`src/rtl/wb_arbiter.sv`:
```
// wb_arbiter: multi-source writeback stage.
// Completed results from NUM_SRC producers are queued in per-source FIFOs. Each cycle one
// non-empty FIFO is picked round-robin. Its head is lane-extracted and driven onto a
// registered regfile write port. Retired writes (rd != 0) are counted.
// Ports:
//   clk, rst (async, active-low), flush (sync discard of all queued results)
//   src_valid/src_ready             per-source handshake
//   src_rd/src_data/src_fmt/src_mask  per-source entry fields, packed per source
//   wb_we/wb_rd/wb_data             registered regfile write port
//   wb_count                        count of wb_we pulses since reset (wraps)
module wb_arbiter #(
    parameter int unsigned NUM_SRC = 3,
    parameter int unsigned XLEN    = 32,
    parameter int unsigned DEPTH   = 2
) (
    input  logic                          clk,
    input  logic                          rst,
    input  logic                          flush,
    input  logic [NUM_SRC-1:0]            src_valid,
    output logic [NUM_SRC-1:0]            src_ready,
    input  logic [NUM_SRC*5-1:0]          src_rd,
    input  logic [NUM_SRC*XLEN-1:0]       src_data,
    input  logic [NUM_SRC*3-1:0]          src_fmt,
    input  logic [NUM_SRC*(XLEN/8)-1:0]   src_mask,
    output logic                          wb_we,
    output logic [4:0]                    wb_rd,
    output logic [XLEN-1:0]               wb_data,
    output logic [31:0]                   wb_count
);
    localparam int unsigned NB = XLEN / 8;
    localparam int unsigned PW = $clog2(DEPTH);
    localparam int unsigned SW = $clog2(NUM_SRC);

    logic [4:0]      rd_mem   [NUM_SRC][DEPTH];
    logic [XLEN-1:0] data_mem [NUM_SRC][DEPTH];
    logic [2:0]      fmt_mem  [NUM_SRC][DEPTH];
    logic [NB-1:0]   mask_mem [NUM_SRC][DEPTH];

    logic [PW-1:0] wr_ptr_q [NUM_SRC];
    logic [PW-1:0] rd_ptr_q [NUM_SRC];
    logic [PW:0]   occ_q    [NUM_SRC];

    logic [NUM_SRC-1:0] push, pop, nonempty;
    logic               grant_valid;
    logic [SW-1:0]      grant_idx;
    logic [SW-1:0]      rr_ptr_q, rr_ptr_d;

    logic [4:0]      head_rd;
    logic [XLEN-1:0] head_data;
    logic [2:0]      head_fmt;
    logic [NB-1:0]   head_mask;

    logic            wb_we_q, wb_we_d;
    logic [4:0]      wb_rd_q, wb_rd_d;
    logic [XLEN-1:0] wb_data_q, wb_data_d;
    logic [31:0]     wb_count_q, wb_count_d;

    // Lane extraction. Masks that do not select a single byte or an aligned halfword fall
    // through as raw data.
    function automatic logic [XLEN-1:0] extract(input logic [XLEN-1:0] d,
                                                input logic [2:0]      fmt,
                                                input logic [NB-1:0]   m);
        logic [XLEN-1:0] r;
        logic [7:0]      b;
        logic [15:0]     h;
        r = d;
        case (fmt)
            3'd1, 3'd2: begin
                for (int l = 0; l < int'(NB); l++) begin
                    if (m == (NB'(1) << l)) begin
                        b = d[8*l +: 8];
                        r = {{(XLEN-8){(fmt == 3'd1) && b[7]}}, b};
                    end
                end
            end
            3'd3, 3'd4: begin
                for (int j = 0; j < int'(NB / 2); j++) begin
                    if (m == (NB'(3) << (2 * j))) begin
                        h = d[16*j +: 16];
                        r = {{(XLEN-16){(fmt == 3'd3) && h[15]}}, h};
                    end
                end
            end
            3'd5:    r = {{(XLEN-1){1'b0}}, d[0]};
            default: r = d;
        endcase
        return r;
    endfunction

    // Ready looks only at registered occupancy, so a full FIFO refuses even while popped.
    always_comb begin
        for (int i = 0; i < int'(NUM_SRC); i++) begin
            src_ready[i] = rst && (occ_q[i] != (PW+1)'(DEPTH));
            nonempty[i]  = (occ_q[i] != '0);
            push[i]      = src_valid[i] && src_ready[i] && !flush;
            pop[i]       = grant_valid && (grant_idx == SW'(i));
        end
    end

    // First non-empty source at or after the RR pointer, wrapping modulo NUM_SRC.
    always_comb begin
        logic [SW:0] idx;
        grant_valid = 1'b0;
        grant_idx   = rr_ptr_q;
        idx         = '0;
        for (int k = 0; k < int'(NUM_SRC); k++) begin
            idx = {1'b0, rr_ptr_q} + (SW+1)'(k);
            if (idx >= (SW+1)'(NUM_SRC)) idx = idx - (SW+1)'(NUM_SRC);
            if (!grant_valid && nonempty[idx[SW-1:0]] && !flush) begin
                grant_valid = 1'b1;
                grant_idx   = idx[SW-1:0];
            end
        end
    end

    always_comb begin
        head_rd   = rd_mem[grant_idx][rd_ptr_q[grant_idx]];
        head_data = data_mem[grant_idx][rd_ptr_q[grant_idx]];
        head_fmt  = fmt_mem[grant_idx][rd_ptr_q[grant_idx]];
        head_mask = mask_mem[grant_idx][rd_ptr_q[grant_idx]];
    end

    always_ff @(posedge clk) begin
        for (int i = 0; i < int'(NUM_SRC); i++) begin
            if (push[i]) begin
                rd_mem[i][wr_ptr_q[i]]   <= src_rd[i*5 +: 5];
                data_mem[i][wr_ptr_q[i]] <= src_data[i*XLEN +: XLEN];
                fmt_mem[i][wr_ptr_q[i]]  <= src_fmt[i*3 +: 3];
                mask_mem[i][wr_ptr_q[i]] <= src_mask[i*NB +: NB];
            end
        end
    end

    always_ff @(posedge clk or negedge rst) begin
        if (!rst) begin
            for (int i = 0; i < int'(NUM_SRC); i++) begin
                wr_ptr_q[i] <= '0;
                rd_ptr_q[i] <= '0;
                occ_q[i]    <= '0;
            end
        end else if (flush) begin
            for (int i = 0; i < int'(NUM_SRC); i++) begin
                wr_ptr_q[i] <= '0;
                rd_ptr_q[i] <= '0;
                occ_q[i]    <= '0;
            end
        end else begin
            for (int i = 0; i < int'(NUM_SRC); i++) begin
                if (push[i]) wr_ptr_q[i] <= wr_ptr_q[i] + 1'b1;
                if (pop[i])  rd_ptr_q[i] <= rd_ptr_q[i] + 1'b1;
                if (push[i] && !pop[i])      occ_q[i] <= occ_q[i] + 1'b1;
                else if (!push[i] && pop[i]) occ_q[i] <= occ_q[i] - 1'b1;
            end
        end
    end

    always_comb begin
        rr_ptr_d   = rr_ptr_q;
        wb_we_d    = 1'b0;
        wb_rd_d    = wb_rd_q;
        wb_data_d  = wb_data_q;
        wb_count_d = wb_count_q;
        if (grant_valid) begin
            rr_ptr_d  = (grant_idx == SW'(NUM_SRC - 1)) ? '0 : grant_idx + 1'b1;
            wb_we_d   = (head_rd != 5'd0);
            wb_rd_d   = head_rd;
            wb_data_d = extract(head_data, head_fmt, head_mask);
            if (wb_we_d) wb_count_d = wb_count_q + 32'd1;
        end
    end

    always_ff @(posedge clk or negedge rst) begin
        if (!rst) begin
            rr_ptr_q   <= '0;
            wb_we_q    <= 1'b0;
            wb_rd_q    <= '0;
            wb_data_q  <= '0;
            wb_count_q <= '0;
        end else begin
            rr_ptr_q   <= rr_ptr_d;
            wb_we_q    <= wb_we_d;
            wb_rd_q    <= wb_rd_d;
            wb_data_q  <= wb_data_d;
            wb_count_q <= wb_count_d;
        end
    end

`ifndef SYNTHESIS
    always_ff @(posedge clk) begin
        if (rst && grant_valid && (head_fmt > 3'd5)) begin
            $error("wb_arbiter: reserved fmt %0d on source %0d", head_fmt, grant_idx);
        end
    end
`endif

    assign wb_we    = wb_we_q;
    assign wb_rd    = wb_rd_q;
    assign wb_data  = wb_data_q;
    assign wb_count = wb_count_q;

endmodule
```
`config.mk`:
```
export PLATFORM = asap7
export DESIGN_NAME = wb_arbiter
export DESIGN_NICKNAME = d
export VERILOG_FILES = /design/src/rtl/wb_arbiter.sv
export SDC_FILE = /design/constraint.sdc
export NUM_CORES = 1
export LEC_CHECK = 0
export CAP_MARGIN = 20
export CORE_MARGIN = 1.5
export CORE_UTILIZATION = 60
export CORNER = WC
export DETAILED_ROUTE_END_ITERATION = 8
export DONT_BUFFER_PORTS = 1
export PLACE_DENSITY = 0.78
export SLEW_MARGIN = 20
export SYNTH_ARGS = -nofsm -noshare
export SYNTH_HDL_FRONTEND = slang
export SYNTH_SLANG_ARGS = --single-unit
```
`constraint.sdc`:
```
# times in ps, capacitances in fF
create_clock -name clk -period 830 [get_ports clk]
set_input_delay 83 -clock clk [delete_from_list [all_inputs] [get_ports clk]]
set_output_delay 83 -clock clk [all_outputs]
set_load 1 [all_outputs]
```
`asap7_excerpts/config.mk`:
```
# From asap7/config.mk (excerpt)
# The design's config.mk overrides what is set with ?=.
export DONT_USE_CELLS          = *x1p*_ASAP7* *xp*_ASAP7*
export DONT_USE_CELLS          += SDF* ICG*
export MIN_ROUTING_LAYER       ?= M2
export MIN_CLK_ROUTING_LAYER   ?= M4
export MAX_ROUTING_LAYER       ?= M7
```
`asap7_excerpts/tech.lef`:
```
# From asap7/lef/asap7_tech_1x_201209.lef (excerpt)
LAYER M1
  TYPE ROUTING ;
  DIRECTION VERTICAL ;
  PITCH 0.036 ;
  WIDTH 0.018 ;
END M1
LAYER M2
  TYPE ROUTING ;
  DIRECTION HORIZONTAL ;
  WIDTH 0.018 ;
  PITCH 0.045 0.036 ;
END M2
LAYER M3
  TYPE ROUTING ;
  DIRECTION VERTICAL ;
  PITCH 0.036 ;
  WIDTH 0.018 ;
END M3
LAYER M4
  TYPE ROUTING ;
  DIRECTION HORIZONTAL ;
  PITCH 0.048 ;
  WIDTH 0.024 ;
END M4
LAYER M5
  TYPE ROUTING ;
  DIRECTION VERTICAL ;
  PITCH 0.048 ;
  WIDTH 0.024 ;
END M5
LAYER M6
  TYPE ROUTING ;
  DIRECTION HORIZONTAL ;
  PITCH 0.064 ;
  WIDTH 0.032 ;
END M6
LAYER M7
  TYPE ROUTING ;
  DIRECTION VERTICAL ;
  PITCH 0.064 ;
  WIDTH 0.032 ;
  TYPE ROUTING ;
  DIRECTION VERTICAL ;
END M7
# From asap7/lef/asap7sc7p5t_28_R_1x_220121a.lef (excerpt)
SITE asap7sc7p5t
  CLASS CORE ;
  SIZE 0.054 BY 0.270 ;
END asap7sc7p5t
```
`asap7_excerpts/setRC.tcl`:
```
# From asap7/setRC.tcl (excerpt)
# kohm/um and fF/um, for estimates until the routed wires are extracted.
set_layer_rc -layer M2 -resistance 4.62311E-02 -capacitance 1.84542E-01
set_layer_rc -layer M3 -resistance 3.63251E-02 -capacitance 1.53955E-01
set_layer_rc -layer M4 -resistance 2.03083E-02 -capacitance 1.89434E-01
set_layer_rc -layer M5 -resistance 1.93005E-02 -capacitance 1.71593E-01
set_layer_rc -layer M6 -resistance 1.18619E-02 -capacitance 1.76146E-01
set_layer_rc -layer M7 -resistance 1.25311E-02 -capacitance 1.47030E-01
set_wire_rc -signal -resistance 3.23151E-02 -capacitance 1.73323E-01
set_wire_rc -clock -resistance 5.13971E-02 -capacitance 1.44549E-01
```
`asap7_excerpts/cells.lib`:
```
/* An excerpt, not the whole library; the values are those that the flow read. It holds, for a
   selection of cell families, the type with the most total area after synthesis of the first run.
   Some cells of the worst setup path after layout of the first run are included. Delay tables are
   given for some arcs of that path. Where several tables fit an arc's edges, the slowest sets its
   delay; tables that set no delay on this path are left out. Further tables are examples, with
   their first few index points only. Units and nominal conditions, the same in each file, are given
   once. Other cells, attributes and tables are omitted. */
/* asap7/lib/NLDM/asap7sc7p5t_AO_RVT_SS_nldm_211120.lib.gz */
library (asap7sc7p5t_AO_RVT_SS_nldm_211120) {
  delay_model : table_lookup;
  capacitive_load_unit (1,ff);
  leakage_power_unit : "1pW";
  time_unit : "1ps";
  voltage_unit : "1V";
  nom_temperature : 100;
  nom_voltage : 0.63;
  operating_conditions (PVT_0P63V_100C) {
    process : 1;
    temperature : 100;
    voltage : 0.63;
  }
  lu_table_template (delay_template_7x7_x1) {
    variable_1 : input_net_transition;
    variable_2 : total_output_net_capacitance;
  }
  power_lut_template (power_template_7x7_x1) {
    variable_1 : input_transition_time;
    variable_2 : total_output_net_capacitance;
  }
  cell (AO21x1_ASAP7_75t_R) {
    area : 0.08748;
    leakage_power () {
      value : 1595.57;
    }
    pin (Y) {
      direction : output;
      function : "(A1 * A2) + (B)";
      internal_power () {
        related_pin : "B";
        when : "(!A1 * !A2)";
        rise_power (power_template_7x7_x1) {
          index_1 ("5, 10, 20");
          index_2 ("0.72, 1.44");
          values ( \
            "0.0825674, 0.085276", \
            "0.0801757, 0.0829891", \
            "0.0757783, 0.0782676" \
          );
        }
      }
    }
    pin (A1) {
      direction : input;
      capacitance : 0.514506;
    }
    pin (A2) {
      direction : input;
      capacitance : 0.528252;
    }
    pin (B) {
      direction : input;
      capacitance : 0.529141;
    }
  }
  cell (AO32x1_ASAP7_75t_R) {
    area : 0.11664;
    pin (Y) {
      direction : output;
      function : "(A1 * A2 * A3) + (B1 * B2)";
      timing () {
        related_pin : "B2";
        timing_sense : positive_unate;
        timing_type : combinational;
        when : "(A1 * A2 * !A3 * B1)";
        cell_fall (delay_template_7x7_x1) {
          index_1 ("5, 10, 20, 40, 80, 160, 320");
          index_2 ("0.72, 1.44, 2.88, 5.76, 11.52, 23.04, 46.08");
          values ( \
            "42.9323, 48.2336, 56.9465, 72.187, 100.718, 156.754, 268.307", \
            "44.4481, 49.647, 58.4521, 73.6474, 102.145, 158.284, 269.819", \
            "47.0937, 52.4011, 61.1537, 76.3831, 104.921, 160.962, 272.519", \
            "53.621, 58.9036, 67.6824, 83.0006, 111.521, 167.487, 279.052", \
            "65.0846, 70.5443, 79.3017, 94.5786, 123.129, 179.145, 290.715", \
            "82.0286, 87.7715, 96.9908, 112.626, 141.536, 197.53, 309.071", \
            "104.2, 110.498, 120.296, 136.332, 165.185, 221.596, 333.37" \
          );
        }
      }
    }
    pin (A1) {
      direction : input;
      capacitance : 0.466978;
    }
    pin (A2) {
      direction : input;
      capacitance : 0.382854;
    }
    pin (A3) {
      direction : input;
      capacitance : 0.431154;
    }
    pin (B1) {
      direction : input;
      capacitance : 0.415392;
    }
    pin (B2) {
      direction : input;
      capacitance : 0.373094;
    }
  }
}
/* asap7/lib/NLDM/asap7sc7p5t_INVBUF_RVT_SS_nldm_220122.lib.gz */
library (asap7sc7p5t_INVBUF_RVT_SS_nldm_211120) {
  cell (BUFx2_ASAP7_75t_R) {
    area : 0.0729;
    leakage_power () {
      value : 1885.9;
    }
    pin (Y) {
      direction : output;
      function : "A";
    }
    pin (A) {
      direction : input;
      capacitance : 0.5065;
    }
  }
}
/* asap7/lib/NLDM/asap7sc7p5t_OA_RVT_SS_nldm_211120.lib.gz */
library (asap7sc7p5t_OA_RVT_SS_nldm_211120) {
  lu_table_template (delay_template_7x7_x1) {
    variable_1 : input_net_transition;
    variable_2 : total_output_net_capacitance;
  }
  cell (OA211x2_ASAP7_75t_R) {
    area : 0.11664;
    pin (Y) {
      direction : output;
      function : "(A1 * B * C) + (A2 * B * C)";
      timing () {
        related_pin : "A2";
        timing_sense : positive_unate;
        timing_type : combinational;
        cell_fall (delay_template_7x7_x1) {
          index_1 ("5, 10, 20, 40, 80, 160, 320");
          index_2 ("1.44, 2.88, 5.76, 11.52, 23.04, 46.08, 92.16");
          values ( \
            "48.666, 54.7872, 64.5092, 80.645, 109.886, 166.202, 278.06", \
            "50.0065, 56.1222, 65.7965, 82.0525, 111.264, 167.607, 279.45", \
            "52.4528, 58.554, 68.2722, 84.5117, 113.744, 170.089, 281.951", \
            "58.2497, 64.3504, 74.0541, 90.2688, 119.549, 175.933, 287.756", \
            "70.5449, 76.6304, 86.3603, 102.518, 131.786, 188.052, 299.871", \
            "88.66, 95.2225, 105.325, 122.179, 151.641, 207.836, 319.654", \
            "113.472, 120.685, 131.54, 148.657, 179.026, 235.326, 346.927" \
          );
        }
      }
    }
    pin (A1) {
      direction : input;
      capacitance : 0.452518;
    }
    pin (A2) {
      direction : input;
      capacitance : 0.481403;
    }
    pin (B) {
      direction : input;
      capacitance : 0.364942;
    }
    pin (C) {
      direction : input;
      capacitance : 0.375156;
    }
  }
  cell (OA222x2_ASAP7_75t_R) {
    area : 0.17496;
    leakage_power () {
      value : 2877.25;
    }
    pin (Y) {
      direction : output;
      function : "(A1 * B1 * C1) + (A1 * B1 * C2) + (A1 * B2 * C1) + (A1 * B2 * C2) + (A2 * B1 * C1) + (A2 * B1 * C2) + (A2 * B2 * C1) + (A2 * B2 * C2)";
    }
    pin (A1) {
      direction : input;
      capacitance : 0.547698;
    }
    pin (A2) {
      direction : input;
      capacitance : 0.503609;
    }
    pin (B1) {
      direction : input;
      capacitance : 0.502966;
    }
    pin (B2) {
      direction : input;
      capacitance : 0.459645;
    }
    pin (C1) {
      direction : input;
      capacitance : 0.506426;
    }
    pin (C2) {
      direction : input;
      capacitance : 0.476348;
    }
  }
}
/* asap7/lib/NLDM/asap7sc7p5t_SEQ_RVT_SS_nldm_220123.lib */
library (asap7sc7p5t_SEQ_RVT_SS_nldm_220123) {
  power_lut_template (passive_power_template_7x1) {
    variable_1 : input_transition_time;
  }
  cell (DFFHQNx1_ASAP7_75t_R) {
    area : 0.2916;
    leakage_power () {
      value : 3148.24;
    }
    pin (QN) {
      direction : output;
      function : "IQN";
    }
    pin (CLK) {
      direction : input;
      capacitance : 0.446638;
      internal_power () {
        when : "(!D * !QN)";
        fall_power (passive_power_template_7x1) {
          index_1 ("5, 10");
          values ( \
            "0.451302, 0.449199" \
          );
        }
      }
    }
    pin (D) {
      direction : input;
      capacitance : 0.524726;
    }
    ff (IQN,IQNN) {
      clocked_on : "CLK";
      next_state : "!D";
    }
  }
}
/* asap7/lib/NLDM/asap7sc7p5t_SIMPLE_RVT_SS_nldm_211120.lib.gz */
library (asap7sc7p5t_SIMPLE_RVT_SS_nldm_211120) {
  cell (NOR2x1_ASAP7_75t_R) {
    area : 0.08748;
    leakage_power () {
      value : 1352.53;
    }
    pin (Y) {
      direction : output;
      function : "(!A * !B)";
    }
    pin (A) {
      direction : input;
      capacitance : 0.940205;
    }
    pin (B) {
      direction : input;
      capacitance : 0.955654;
    }
  }
}
```
Use of the excerpt's cells after synthesis of the first run.
Cells by type: DFFHQNx1 (count 264, area 76.982 um^2); AO21x1 (count 324, area 28.344 um^2); NOR2x1 (count 262, area 22.920 um^2); OA222x2 (count 66, area 11.547 um^2); BUFx2 (count 109, area 7.946 um^2); AO32x1 (count 22, area 2.566 um^2); OA211x2 (count 11, area 1.283 um^2); types not in the excerpt (37) (count 743, area 95.251 um^2); total (count 1801, area 246.839 um^2).

Cell delays on the worst setup path of the routed design of the first run. With extracted wires. A load is pins plus wire; the timer also models wire resistance, so a delay can differ from the table's value at that load.

Kind: flip-flop to flip-flop. Launch clock arrival: 146.4 ps.

Arc by arc: DFFASRHQNx1 (arc CLK to QN, edges rise to fall, wire delay to the input 0.0 ps, input transition 23.1 ps, fanout 6, load capacitance 4.54 fF, arc delay 122.1 ps); AND2x4 (arc A to Y, edges fall to fall, wire delay to the input 0.5 ps, input transition 79.2 ps, fanout 6, load capacitance 4.43 fF, arc delay 55.2 ps); OA21x2 (arc A2 to Y, edges fall to fall, wire delay to the input 0.3 ps, input transition 21.5 ps, fanout 1, load capacitance 0.61 fF, arc delay 37.7 ps); OR3x2 (arc B to Y, edges fall to fall, wire delay to the input 0.0 ps, input transition 14.2 ps, fanout 4, load capacitance 3.21 fF, arc delay 62.6 ps); AND2x4 (arc A to Y, edges fall to fall, wire delay to the input 0.2 ps, input transition 32.7 ps, fanout 2, load capacitance 1.95 fF, arc delay 37.0 ps); AO222x2 (arc B1 to Y, edges fall to fall, wire delay to the input 0.1 ps, input transition 12.8 ps, fanout 4, load capacitance 4.93 fF, arc delay 79.1 ps); BUFx6f (arc A to Y, edges fall to fall, wire delay to the input 0.7 ps, input transition 45.5 ps, fanout 17, load capacitance 13.19 fF, arc delay 46.3 ps); BUFx2 (arc A to Y, edges fall to fall, wire delay to the input 3.5 ps, input transition 33.7 ps, fanout 20, load capacitance 22.24 fF, arc delay 87.0 ps); AO221x1 (arc C to Y, edges fall to fall, wire delay to the input 5.1 ps, input transition 128.9 ps, fanout 1, load capacitance 0.52 fF, arc delay 65.4 ps); AO32x1 (arc B2 to Y, edges fall to fall, wire delay to the input 0.0 ps, input transition 19.4 ps, fanout 4, load capacitance 5.08 fF, arc delay 71.6 ps); OA211x2 (arc A2 to Y, edges fall to fall, wire delay to the input 1.5 ps, input transition 65.1 ps, fanout 1, load capacitance 0.99 fF, arc delay 64.1 ps); OA21x2 (arc B to Y, edges fall to fall, wire delay to the input 0.1 ps, input transition 22.0 ps, fanout 1, load capacitance 0.94 fF, arc delay 29.5 ps); OA31x2 (arc A1 to Y, edges fall to fall, wire delay to the input 0.1 ps, input transition 15.0 ps, fanout 1, load capacitance 0.58 fF, arc delay 36.2 ps).

Arrival time: 952.3 ps. Required time: 965.8 ps. Path slack: 13.4 ps.

==> summary.md, run 1 <==
| Metric | Value |
|---|---|
| Worst-Skew Late Latency | 149 ps |
| DIE AREA | 542 um^2 |
| Share of cells above drive strength 1 | 38.9% |
| Area of the multi-input gates | 120 um^2 |
| Achievable clock frequency | 1220 MHz |
| CP Launch Type | flip-flop |
| Worst hold start | flush |
| Final min period | 817 ps |
| Finished Layout Cells | 2548 |
| GR Overflow Total | 0 |
| Combined area of all synthesized cells | 247 um^2 |
| Worst Path Arrival | 952 ps |
| Largest net degree at the start of global routing | 85 |
| FFs w/ async S/R, synth | 24.1% |
| Die width | 23.3 um |
| Sequential area share after synthesis | 44.1% |
| Hold/Removal Path Class | in2reg |
| Status | finished clean |
| First-pass GRT wire length | 9390 um |
| Kind of critical path | reg2reg |
| CTS H-tree lvls | 2 |
| Initial Util | 61.0% |
| Cells on worst reg2reg path | 12 |
| Fin crit share | 98.4% |
| Cells along the critical path | AND2x4 -> OA21x2 -> OR3x2 -> AND2x4 -> AO222x2 -> BUFx6f -> BUFx2 -> AO221x1 -> AO32x1 -> OA211x2 -> OA21x2 -> OA31x2 |
| # nets final | 2515 |
| Clock transition at the registers of the reported paths | 23 ps |
| Global Route Usage Sum | 13.5% |
| WL M3 | 3230 um |
| Avg Inst Size Synth | 0.137 um^2 |
| Total inserted antenna cells | 0 |
| Reg-to-Reg End | wb_data[4]$_DFFE_PN0P_ |
| TritonCTS clock tree | done |
| Remaining routing DRC violations | 0 |
| Endpoint class of the critical path | flip-flop |
| Clk sinks | 348 |
| Worst Tran Pin Value | 281 ps |
| Pre-antenna DRT Iters | 4 |
| Root buf cell | BUFx4 |
| Total CTS buffers | 43 |
| Slew Viols, Final | 0 |
| Synth unique cells | 44 |
| Ports | 211 |
| Primary FF master, synth | DFFHQNx1 |
| Yosys Warn Count | 5 |
| Worst Path Required | 966 ps |
| Register bit count reported by yosys | 348 |
| Row Count | 74 |
| Rel. slew slack | 12.3% |
| Vias in the first global route | 17400 |
| Fillers | 1807 |
| Slowest stage cell, crit path | DFFASRHQNx1 |
| Final Hold Fails | 0 |
| Via/cell ratio | 7.80 |
| Reg2Reg Setup Slack | 13 ps |
| Routed vias | 19900 |
| DR WL M4 | 915 um |
| Post-placement cell count | 1939 |
| Syn Inst Count | 1801 |
| Register area | 109 um^2 |
| Initial DRC Count | 428 |
| CTS Buffer Depth | 3 |
| Wl on M2 | 2150 um |
| DIE HEIGHT | 23.3 um |
| Post-route ant nets | 0 |
| Routed len/inst | 2.58 um |
| Worst Path Max Fanout | 20 |
| CP max stage delay | 122 ps |
| Max capacitance violation total | 0 |
| GP Congestion | 0.591 |
| WHS Endpoint | wb_data[22]$_DFFE_PN0P_ |
| R2R Path Start | occ_q[1]$_DFFE_PN0P_ |
| Clock skew | 11.1 ps |
| Hold-critical path depth | 2 |
| I/O Buffers | 0 |
| DPL Wire Length | 3960 um |
| Setup WS post-layout | 13.4 ps |
| Core box area | 405 um^2 |
| P&R area growth vs syn | 21.0% |
| Pre-CTS setup slack | -15.0 ps |
| Routed WL | 6570 um |
| Final Setup Violations | 0 |
==> timing repair <==
item                                    4_1_cts  5_1_grt
endpoints found under the setup margin        8       33
hold buffers                                402      126
pin swaps                                     1        3
setup buffers                                 0        8
endpoints found under the hold margin       353      123
gates cloned                                  0        1
==> per-layer routing <==
metal	share of wire [%]	global-route usage, %
M5	4.1	3.53
M4	14	3.76
M7	0.030	0
M6	0	0
M3	49	28.0
M2	33	30.4
==> critical path: cells and delay by family, from the launching register on <==
family / cells / cell delay, ps
AO/OA/AOI/OAI: 7 / 384
buffers and inverters: 2 / 133
flip-flops: 1 / 122
AND/OR/NAND/NOR: 3 / 155
==> final cells by class <==
cell class,instances,share of cell area [%]
Clock buffer,66,3.06
Clock inverter,2,0.132
Inverter,170,2.49
Multi-Input combinational cell,1147,40.1
Sequential cell,348,36.4
Tap cell,148,1.44
Tie cell,84,1.23
Timing Repair Buffer,583,15.1
==> flip-flops by register name, indices dropped and copies added (netlist names) <==
signal	flops
wb_we	1
fmt_mem	18
wb_count	32
rd_ptr_q	3
data_mem	192
occ_q	6
wb_data	32
rr_ptr_q	2
wb_rd	5
mask_mem	24
rd_mem	30
wr_ptr_q	3
==> cell usage after synthesis (4+ instances only) <==
| cell type | count | area [um^2] |
|---|---|---|
| OR5x1 | 5 | 0.583 |
| OA222x2 | 66 | 11.5 |
| NOR2x1 | 262 | 22.9 |
| AOI21x1 | 30 | 3.50 |
| DFFHQNx1 | 264 | 77.0 |
| OA21x2 | 39 | 3.98 |
| AO32x1 | 22 | 2.57 |
| DFFASRHQNx1 | 84 | 31.8 |
| AO21x1 | 324 | 28.3 |
| XNOR2x1 | 5 | 0.875 |
| AND4x1 | 13 | 1.33 |
| OA211x2 | 11 | 1.28 |
| BUFx2 | 109 | 7.95 |
| AO222x2 | 9 | 1.57 |
| OR3x1 | 19 | 1.66 |
| AOI211x1 | 5 | 0.875 |
| BUFx3 | 15 | 1.31 |
| OR2x2 | 12 | 1.05 |
| NAND2x1 | 83 | 7.26 |
| OR4x1 | 15 | 1.53 |
| AND3x1 | 11 | 0.962 |
| BUFx4f | 4 | 0.467 |
| OA22x2 | 5 | 0.729 |
| AOI22x1 | 21 | 3.06 |
| OAI21x1 | 11 | 1.28 |
| XNOR2x2 | 35 | 5.61 |
| AND2x2 | 82 | 7.17 |
| AO221x1 | 33 | 4.81 |
| BUFx6f | 7 | 1.02 |
| INVx1 | 170 | 7.44 |
| OA31x2 | 13 | 2.84 |
==> per-stage QoR <==
stage	hold slack [ps]	instance area, um^2	TNS [ps]	util, %
3_3_place_gp	57.3	248	-28.0	61.3
3_5_place_dp	56.9	248	-106	61.3
4_1_cts	-62.7	287	0	71.0
5_1_grt	2.94	299	-0.321	73.8
2_1_floorplan	54.8	250	0	-
6_report	13.6	299	0	73.8
==> cell usage in the layout, fill, tap and decap left out, types with 22 or more instances in the layout <==
cell and count:
BUFx2 567, AO21x1 322, DFFHQNx1 264, NOR2x1 262, INVx1 170, DFFASRHQNx1 84, TIEHIx1 84, NAND2x1 83
AND2x2 82, OA222x2 66, BUFx8 42, OA21x2 39, XNOR2x2 35, AO221x1 33, AOI21x1 30, AO32x1 22
==> kinds of logic after synthesis <==
| group | count (synthesis) | synth area share [%] |
|---|---|---|
| XOR/XNOR | 40 | 2.63 |
| other | 1 | 0.0177 |
| AO/OA/AOI/OAI | 594 | 27.2 |
| flip-flops | 348 | 44.1 |
| AND/OR/NAND/NOR | 512 | 18.6 |
| buffers and inverters | 306 | 7.47 |
==> how the worst max path moves through the flow <==
stage                         startpoint                       end  slack, ps  cells past startpoint
CTS                 occ_q[1]$_DFFE_PN0P_   wb_data[13]$_DFFE_PN0P_          3                     13
floorplan           occ_q[1]$_DFFE_PN0P_   wb_data[23]$_DFFE_PN0P_         59                     14
finish              occ_q[1]$_DFFE_PN0P_    wb_data[4]$_DFFE_PN0P_         13                     12
global route        occ_q[1]$_DFFE_PN0P_  wb_count[12]$_DFFE_PN0P_       -0.3                     13
global placement    occ_q[1]$_DFFE_PN0P_   wb_data[12]$_DFFE_PN0P_         -4                     12
detailed placement  occ_q[1]$_DFFE_PN0P_   wb_data[12]$_DFFE_PN0P_        -15                     12
Power of run 1 is not shown: default switching activity piles up to over one toggle a cycle in this logic, so the estimate is an artifact.
==> inputs of run 2 (changes only) <==
- ABC_AREA: default -> 1
- BUFFER_PORTS_ARGS: default -> -buffer_cell BUFx2_ASAP7_75t_R
- DONT_BUFFER_PORTS: 1 -> default
- PLACE_DENSITY: 0.78 -> 0.82
- SLEW_MARGIN: 20 -> 0
==> summary.md, run 2 <==
| Metric | Value |
|---|---|
| Reg2Reg Setup Slack | -66 ps |
| Cells on worst reg2reg path | 25 |
| Core box area | 461 um^2 |
| Final Hold Fails | 0 |
| Post-synth top area share | 27.4% |
| Register bit count reported by yosys | 348 |
| Most common cell after layout, fill and taps aside | BUFx2 |
| CTS Buffer Depth | 3 |
| Routed len/inst | 2.39 um |
| Pre-CTS setup slack | -68.1 ps |
| GRT M4 Usage | 3.16% |
| Worst-Skew Late Latency | 131 ps |
| GR Overflow Total | 0 |
| Cell taking the most area after synthesis | DFFHQNx1 |
| WHS Endpoint | data_mem[2][53]$_DFFE_PP_ |
| CTS H-tree lvls | 1 |
| Yosys Warn Count | 5 |
| Endpoint class of the critical path | flip-flop |
| Busiest metal layer after global routing | M2 |
| RSZ-0062 raised after global routing | yes |
| Root buf cell | BUFx8 |
| Worst Path Required | 924 ps |
| P&R area growth vs syn | 20.9% |
| Cell repeated most along the worst path | AOI21x1 |
| Max capacitance violation total | 0 |
| Setup WS post-layout | -66.0 ps |
| Rel. slew slack | 32.9% |
| Pre-antenna DRT Iters | 4 |
| Slew Viols, Final | 0 |
| Clock skew | 12.6 ps |
| Vias in the first global route | 20100 |
| Library cell with the highest instance count after synthesis | NOR2x1 |
| First-pass GRT wire length | 10800 um |
| DIE AREA | 608 um^2 |
| Initial Util | 61.1% |
| Post-synth top cells | 373 x NOR2x1, 354 x AO21x1, 264 x DFFHQNx1 |
| Setup Total Neg Slack | -3070 ps |
| Synth area leaders | DFFHQNx1 27%, NOR2x1 12%, DFFASRHQNx1 11% |
| FFs w/ async S/R, synth | 24.1% |
| GP Congestion | 0.614 |
| Worst hold start | src_data[85] |
| Reg-to-Reg End | wb_data[24]$_DFFE_PN0P_ |
| Fin crit share | 108% |
| Worst Path Max Fanout | 9 |
| Clock transition at the registers of the reported paths | 25 ps |
| Syn Inst Count | 2202 |
| Initial DRC Count | 363 |
| Commonest non-fill, non-tap cells in the layout | 473 x BUFx2, 370 x NOR2x1, 352 x AO21x1 |
| GRT M3 Usage | 28.0% |
| Die width | 24.7 um |
| DIE HEIGHT | 24.7 um |
| Final Setup Violations | 64 |
| Hold slack | 10.0 ps |
| # nets final | 2905 |
| I/O Buffers | 210 |
| Hold-critical path depth | 3 |
| Share of cells above drive strength 1 | 34.1% |
| Total CTS buffers | 21 |
| Global Route Usage Sum | 13.4% |
| Routed vias | 21800 |
| Worst Path Arrival | 990 ps |
| Status | finished with violations |
| Row Count | 79 |
| R2R Path Start | rr_ptr_q[1]$_DFFE_PN0P_ |
| Routing usage on M2 | 31.6% |
| Max reg flops | 192 |
| Via/cell ratio | 7.42 |
| CP max stage delay | 94 ps |
| Clk sinks | 348 |
| Primary FF master, synth | DFFHQNx1 |
| Synth unique cells | 45 |
| Sequential area share after synthesis | 38.7% |
| Remaining routing DRC violations | 0 |
| Worst Tran Pin Value | 215 ps |
| Slowest stage cell, crit path | DFFASRHQNx1 |
| Final min period | 896 ps |
| Combined area of all synthesized cells | 281 um^2 |
| Avg Inst Size Synth | 0.128 um^2 |
| CP Launch Type | flip-flop |
| Kind of critical path | reg2reg |
| Total inserted antenna cells | 0 |
| Hold/Removal Path Class | in2reg |
| TritonCTS clock tree | done |
| Ports | 211 |
| Failing checks | setup timing |
| Largest net degree at the start of global routing | 75 |
| Fillers | 2127 |
| Post-route ant nets | 0 |
| Post-layout util | 73.8% |
| Achievable clock frequency | 1120 MHz |
| DPL Wire Length | 5070 um |
| Routed WL | 7020 um |
## run 2: cell count changes after synthesis, moves of 59 or more
cell,delta
AOI21x1,+100
NAND2x1,+60
NOR2x1,+111
OA21x2,+59
OA222x2,-66
OAI21x1,+91
## run 2: how the worst max path moves through the flow
stage                            start                      end
5_1_grt        rr_ptr_q[1]$_DFFE_PN0P_  wb_data[24]$_DFFE_PN0P_
3_3_place_gp   rr_ptr_q[0]$_DFFE_PN0P_  wb_data[24]$_DFFE_PN0P_
2_1_floorplan  rr_ptr_q[1]$_DFFE_PN0P_  wb_data[21]$_DFFE_PN0P_
3_5_place_dp   rr_ptr_q[0]$_DFFE_PN0P_  wb_data[26]$_DFFE_PN0P_
6_report       rr_ptr_q[1]$_DFFE_PN0P_  wb_data[24]$_DFFE_PN0P_
4_1_cts        rr_ptr_q[1]$_DFFE_PN0P_  wb_data[21]$_DFFE_PN0P_
## run 2: cell type report
class | count | area, um^2 | share of cell area [%]
clock buffer | 25 | 7.58 | 2.23
clock inverter | 12 | 2.10 | 0.617
inverter | 181 | 8.43 | 2.48
multi-input combinational | 1516 | 152 | 44.6
sequential | 348 | 109 | 32.0
tap | 158 | 4.61 | 1.35
tie | 84 | 3.67 | 1.08
timing repair buffer | 615 | 53.2 | 15.6
## run 2: critical path: cells and delay by family, from the launching register on
family	cells	cell delay (ps)
XOR/XNOR	1	45
flip-flops	1	94
AO/OA/AOI/OAI	9	236
AND/OR/NAND/NOR	9	261
buffers and inverters	6	216
## run 2: kinds of logic (layout without fill, tap and decap cells)
logic type      after synthesis  in the layout  synth area share (%)
compound gates              760            760                  28.2
xor+xnor                     36             36                  2.06
buf+inv                     337            833                  7.75
flops                       348            348                  38.7
other cells                   1             84                0.0155
simple gates                720            720                  23.3
## run 2: repair_timing
| item | 4_1_cts | 5_1_grt |
|---|---|---|
| gates cloned | 3 | 2 |
| pin swaps | 33 | 28 |
| endpoints found under the hold margin | 290 | 0 |
| resized for setup | 50 | 19 |
| hold buffers | 135 | 0 |
| setup buffers | 15 | 11 |
| setup endpoints to repair | 65 | 65 |
## run 2: stage by stage
stage / area, um^2 / instances
global route: 340 / 2939
finish: 340 / 2939
CTS: 338 / 2925
global placement: 314 / 2735
floorplan: 285 / 2285
detailed placement: 314 / 2735
## run 2: per-layer routing
metal  wire, um  share of wire [%]  up-vias
M1            -                  -     8315
M6            0                  0        0
M7            0                  0        -
M5          199                2.8        2
M2         2360                 34    11600
M4          997                 14      192
M3         3460                 49     1702
Power of run 2 is left out for the same reason.
==> inputs of run 3 (changes only) <==
- ABC_AREA: 1 -> default
- CORE_UTILIZATION: 60 -> 59
==> summary.md, run 3 (same netlist as run 1, synthesis figures left out) <==
| Metric | Value |
|---|---|
| Share of cells above drive strength 1 | 37.8% |
| Worst Path Max Fanout | 36 |
| Initial Util | 59.7% |
| Initial DRC Count | 385 |
| Placed cell areas | 264 um^2 |
| Row Count | 75 |
| Final Setup Violations | 0 |
| CP Launch Type | flip-flop |
| RSZ-0062 raised after global routing | no |
| Endpoint class of the critical path | flip-flop |
| TritonCTS clock tree | done |
| Worst Tran Pin Value | 309 ps |
| Total inserted antenna cells | 0 |
| Via/cell ratio | 7.71 |
| Final min period | 822 ps |
| Register area | 109 um^2 |
| DIE AREA | 550 um^2 |
| Clk sinks | 348 |
| Most common cell after layout, fill and taps aside | BUFx2 |
| Worst Path Required | 943 ps |
| GP Congestion | 0.580 |
| Setup Total Neg Slack | 0 ps |
| Remaining routing DRC violations | 0 |
| DPL Wire Length | 4030 um |
| Max capacitance violation total | 0 |
| Largest net degree at the start of global routing | 75 |
| Slew Viols, Final | 0 |
| First-pass GRT wire length | 9220 um |
| Max reg flops | 192 |
| I/O Buffers | 210 |
| Final Hold Fails | 0 |
| GR Overflow Total | 0 |
| Fin crit share | 99.1% |
| Hold/Removal Path Class | in2reg |
| Area of the multi-input gates | 120 um^2 |
| Total CTS buffers | 43 |
| Routed WL | 5990 um |
| CTS H-tree lvls | 2 |
| Die width | 23.5 um |
| P&R area growth vs syn | 19.9% |
| Worst Path Arrival | 935 ps |
| Worst-Skew Late Latency | 154 ps |
| Clock transition at the registers of the reported paths | 23 ps |
| Finished Layout Cells | 2508 |
| CTS Buffer Depth | 3 |
| # nets final | 2466 |
| Rel. slew slack | 3.46% |
| Post-route ant nets | 0 |
| Clock skew | 14.6 ps |
| Routed len/inst | 2.39 um |
| Root buf cell | BUFx4 |
| Fillers | 1921 |
| Commonest non-fill, non-tap cells in the layout | 515 x BUFx2, 322 x AO21x1, 264 x DFFHQNx1 |
| Routed vias | 19300 |
| Achievable clock frequency | 1220 MHz |
| Kind of critical path | reg2reg |
| Core box area | 413 um^2 |
| Post-placement cell count | 2155 |
| Ports | 211 |
| DIE HEIGHT | 23.5 um |
| Vias in the first global route | 17600 |
| Status | finished clean |
| Global Route Usage Sum | 12.6% |
| Post-route cell area | 296 um^2 |
| Pre-antenna DRT Iters | 6 |
-- run 3: changes by cell type in the layout (fill, tap and decap cells not counted), moves of 39 or more --
cell / delta
AOI21x1: -100
OA222x2: +66
NOR2x1: -108
BUFx2: +42
BUFx6f: -49
BUFx8: +39
BUFx3: -41
OAI21x1: -91
NAND2x1: -49
OA21x2: -59
OR3x1: -48
-- run 3: layout make-up --
class / count / area share, %
multi-input cells: 1147 / 40.4
repair buffers: 534 / 13.7
well taps: 150 / 1.48
flip-flops and latches: 348 / 36.8
tie cells: 84 / 1.24
inverters: 170 / 2.51
clock buffers: 72 / 3.72
clock inverters: 3 / 0.168
-- run 3: what timing repair did --
action	CTS	global route
hold endpoints to repair	277	0
gates resized for setup	1	4
gates cloned	0	1
setup buffers	0	7
setup endpoints to repair	8	32
hold buffers	270	0
pin swaps	0	4
-- run 3: per-stage QoR --
stage | worst slack, ps | util (%) | hold slack [ps]
2_1_floorplan | 59.4 | - | 54.8
3_3_place_gp | 13.5 | 63.8 | 83.3
3_5_place_dp | -6.91 | 63.8 | 84.1
4_1_cts | 2.58 | 71.4 | 9.86
5_1_grt | 0.150 | 71.6 | 3.45
6_report | 7.73 | 71.6 | 16.6
-- run 3: final timing paths --
kind	start	end	slack (ps)	depth (start not counted)
min in group asynchronous	rst	occ_q[5]$_DFFE_PN0P_	29	4
min	src_data[15]	data_mem[0][15]$_DFFE_PP_	17	4
max reg2reg	occ_q[5]$_DFFE_PN0P_	wb_count[24]$_DFFE_PN0P_	8	12
max in group asynchronous	rst	wb_data[7]$_DFFE_PN0P_	698	4
max	occ_q[5]$_DFFE_PN0P_	wb_count[24]$_DFFE_PN0P_	8	12
min reg2reg	wb_data[21]$_DFFE_PN0P_	wb_data[21]$_DFFE_PN0P_	84	1
-- run 3: routing by layer --
metal  vias to the layer above  wire [um]  share of wire [%]  global-route usage [%]
M7                           -          4              0.067                  0.0810
M6                           2          0                  0                  0.0110
M5                           2        225                3.8                    3.22
M4                         258        852                 14                    3.52
M3                        1604       2880                 48                    25.7
M2                       10300       2030                 34                    29.2
M1                        7190          -                  -                       -
-- run 3: worst max-delay path, stage by stage, from the launching register on --
cell         delay [ps]
DFFASRHQNx1         114
AND4x1               71
AND3x1               46
NOR2x1               28
AND2x2               41
BUFx6f               41
OA222x2              73
AND5x1               43
OAI22x1              29
NAND2x1              23
OR5x1               129
OR4x1                76
XNOR2x2              47
Power of run 3 is left out for the same reason.
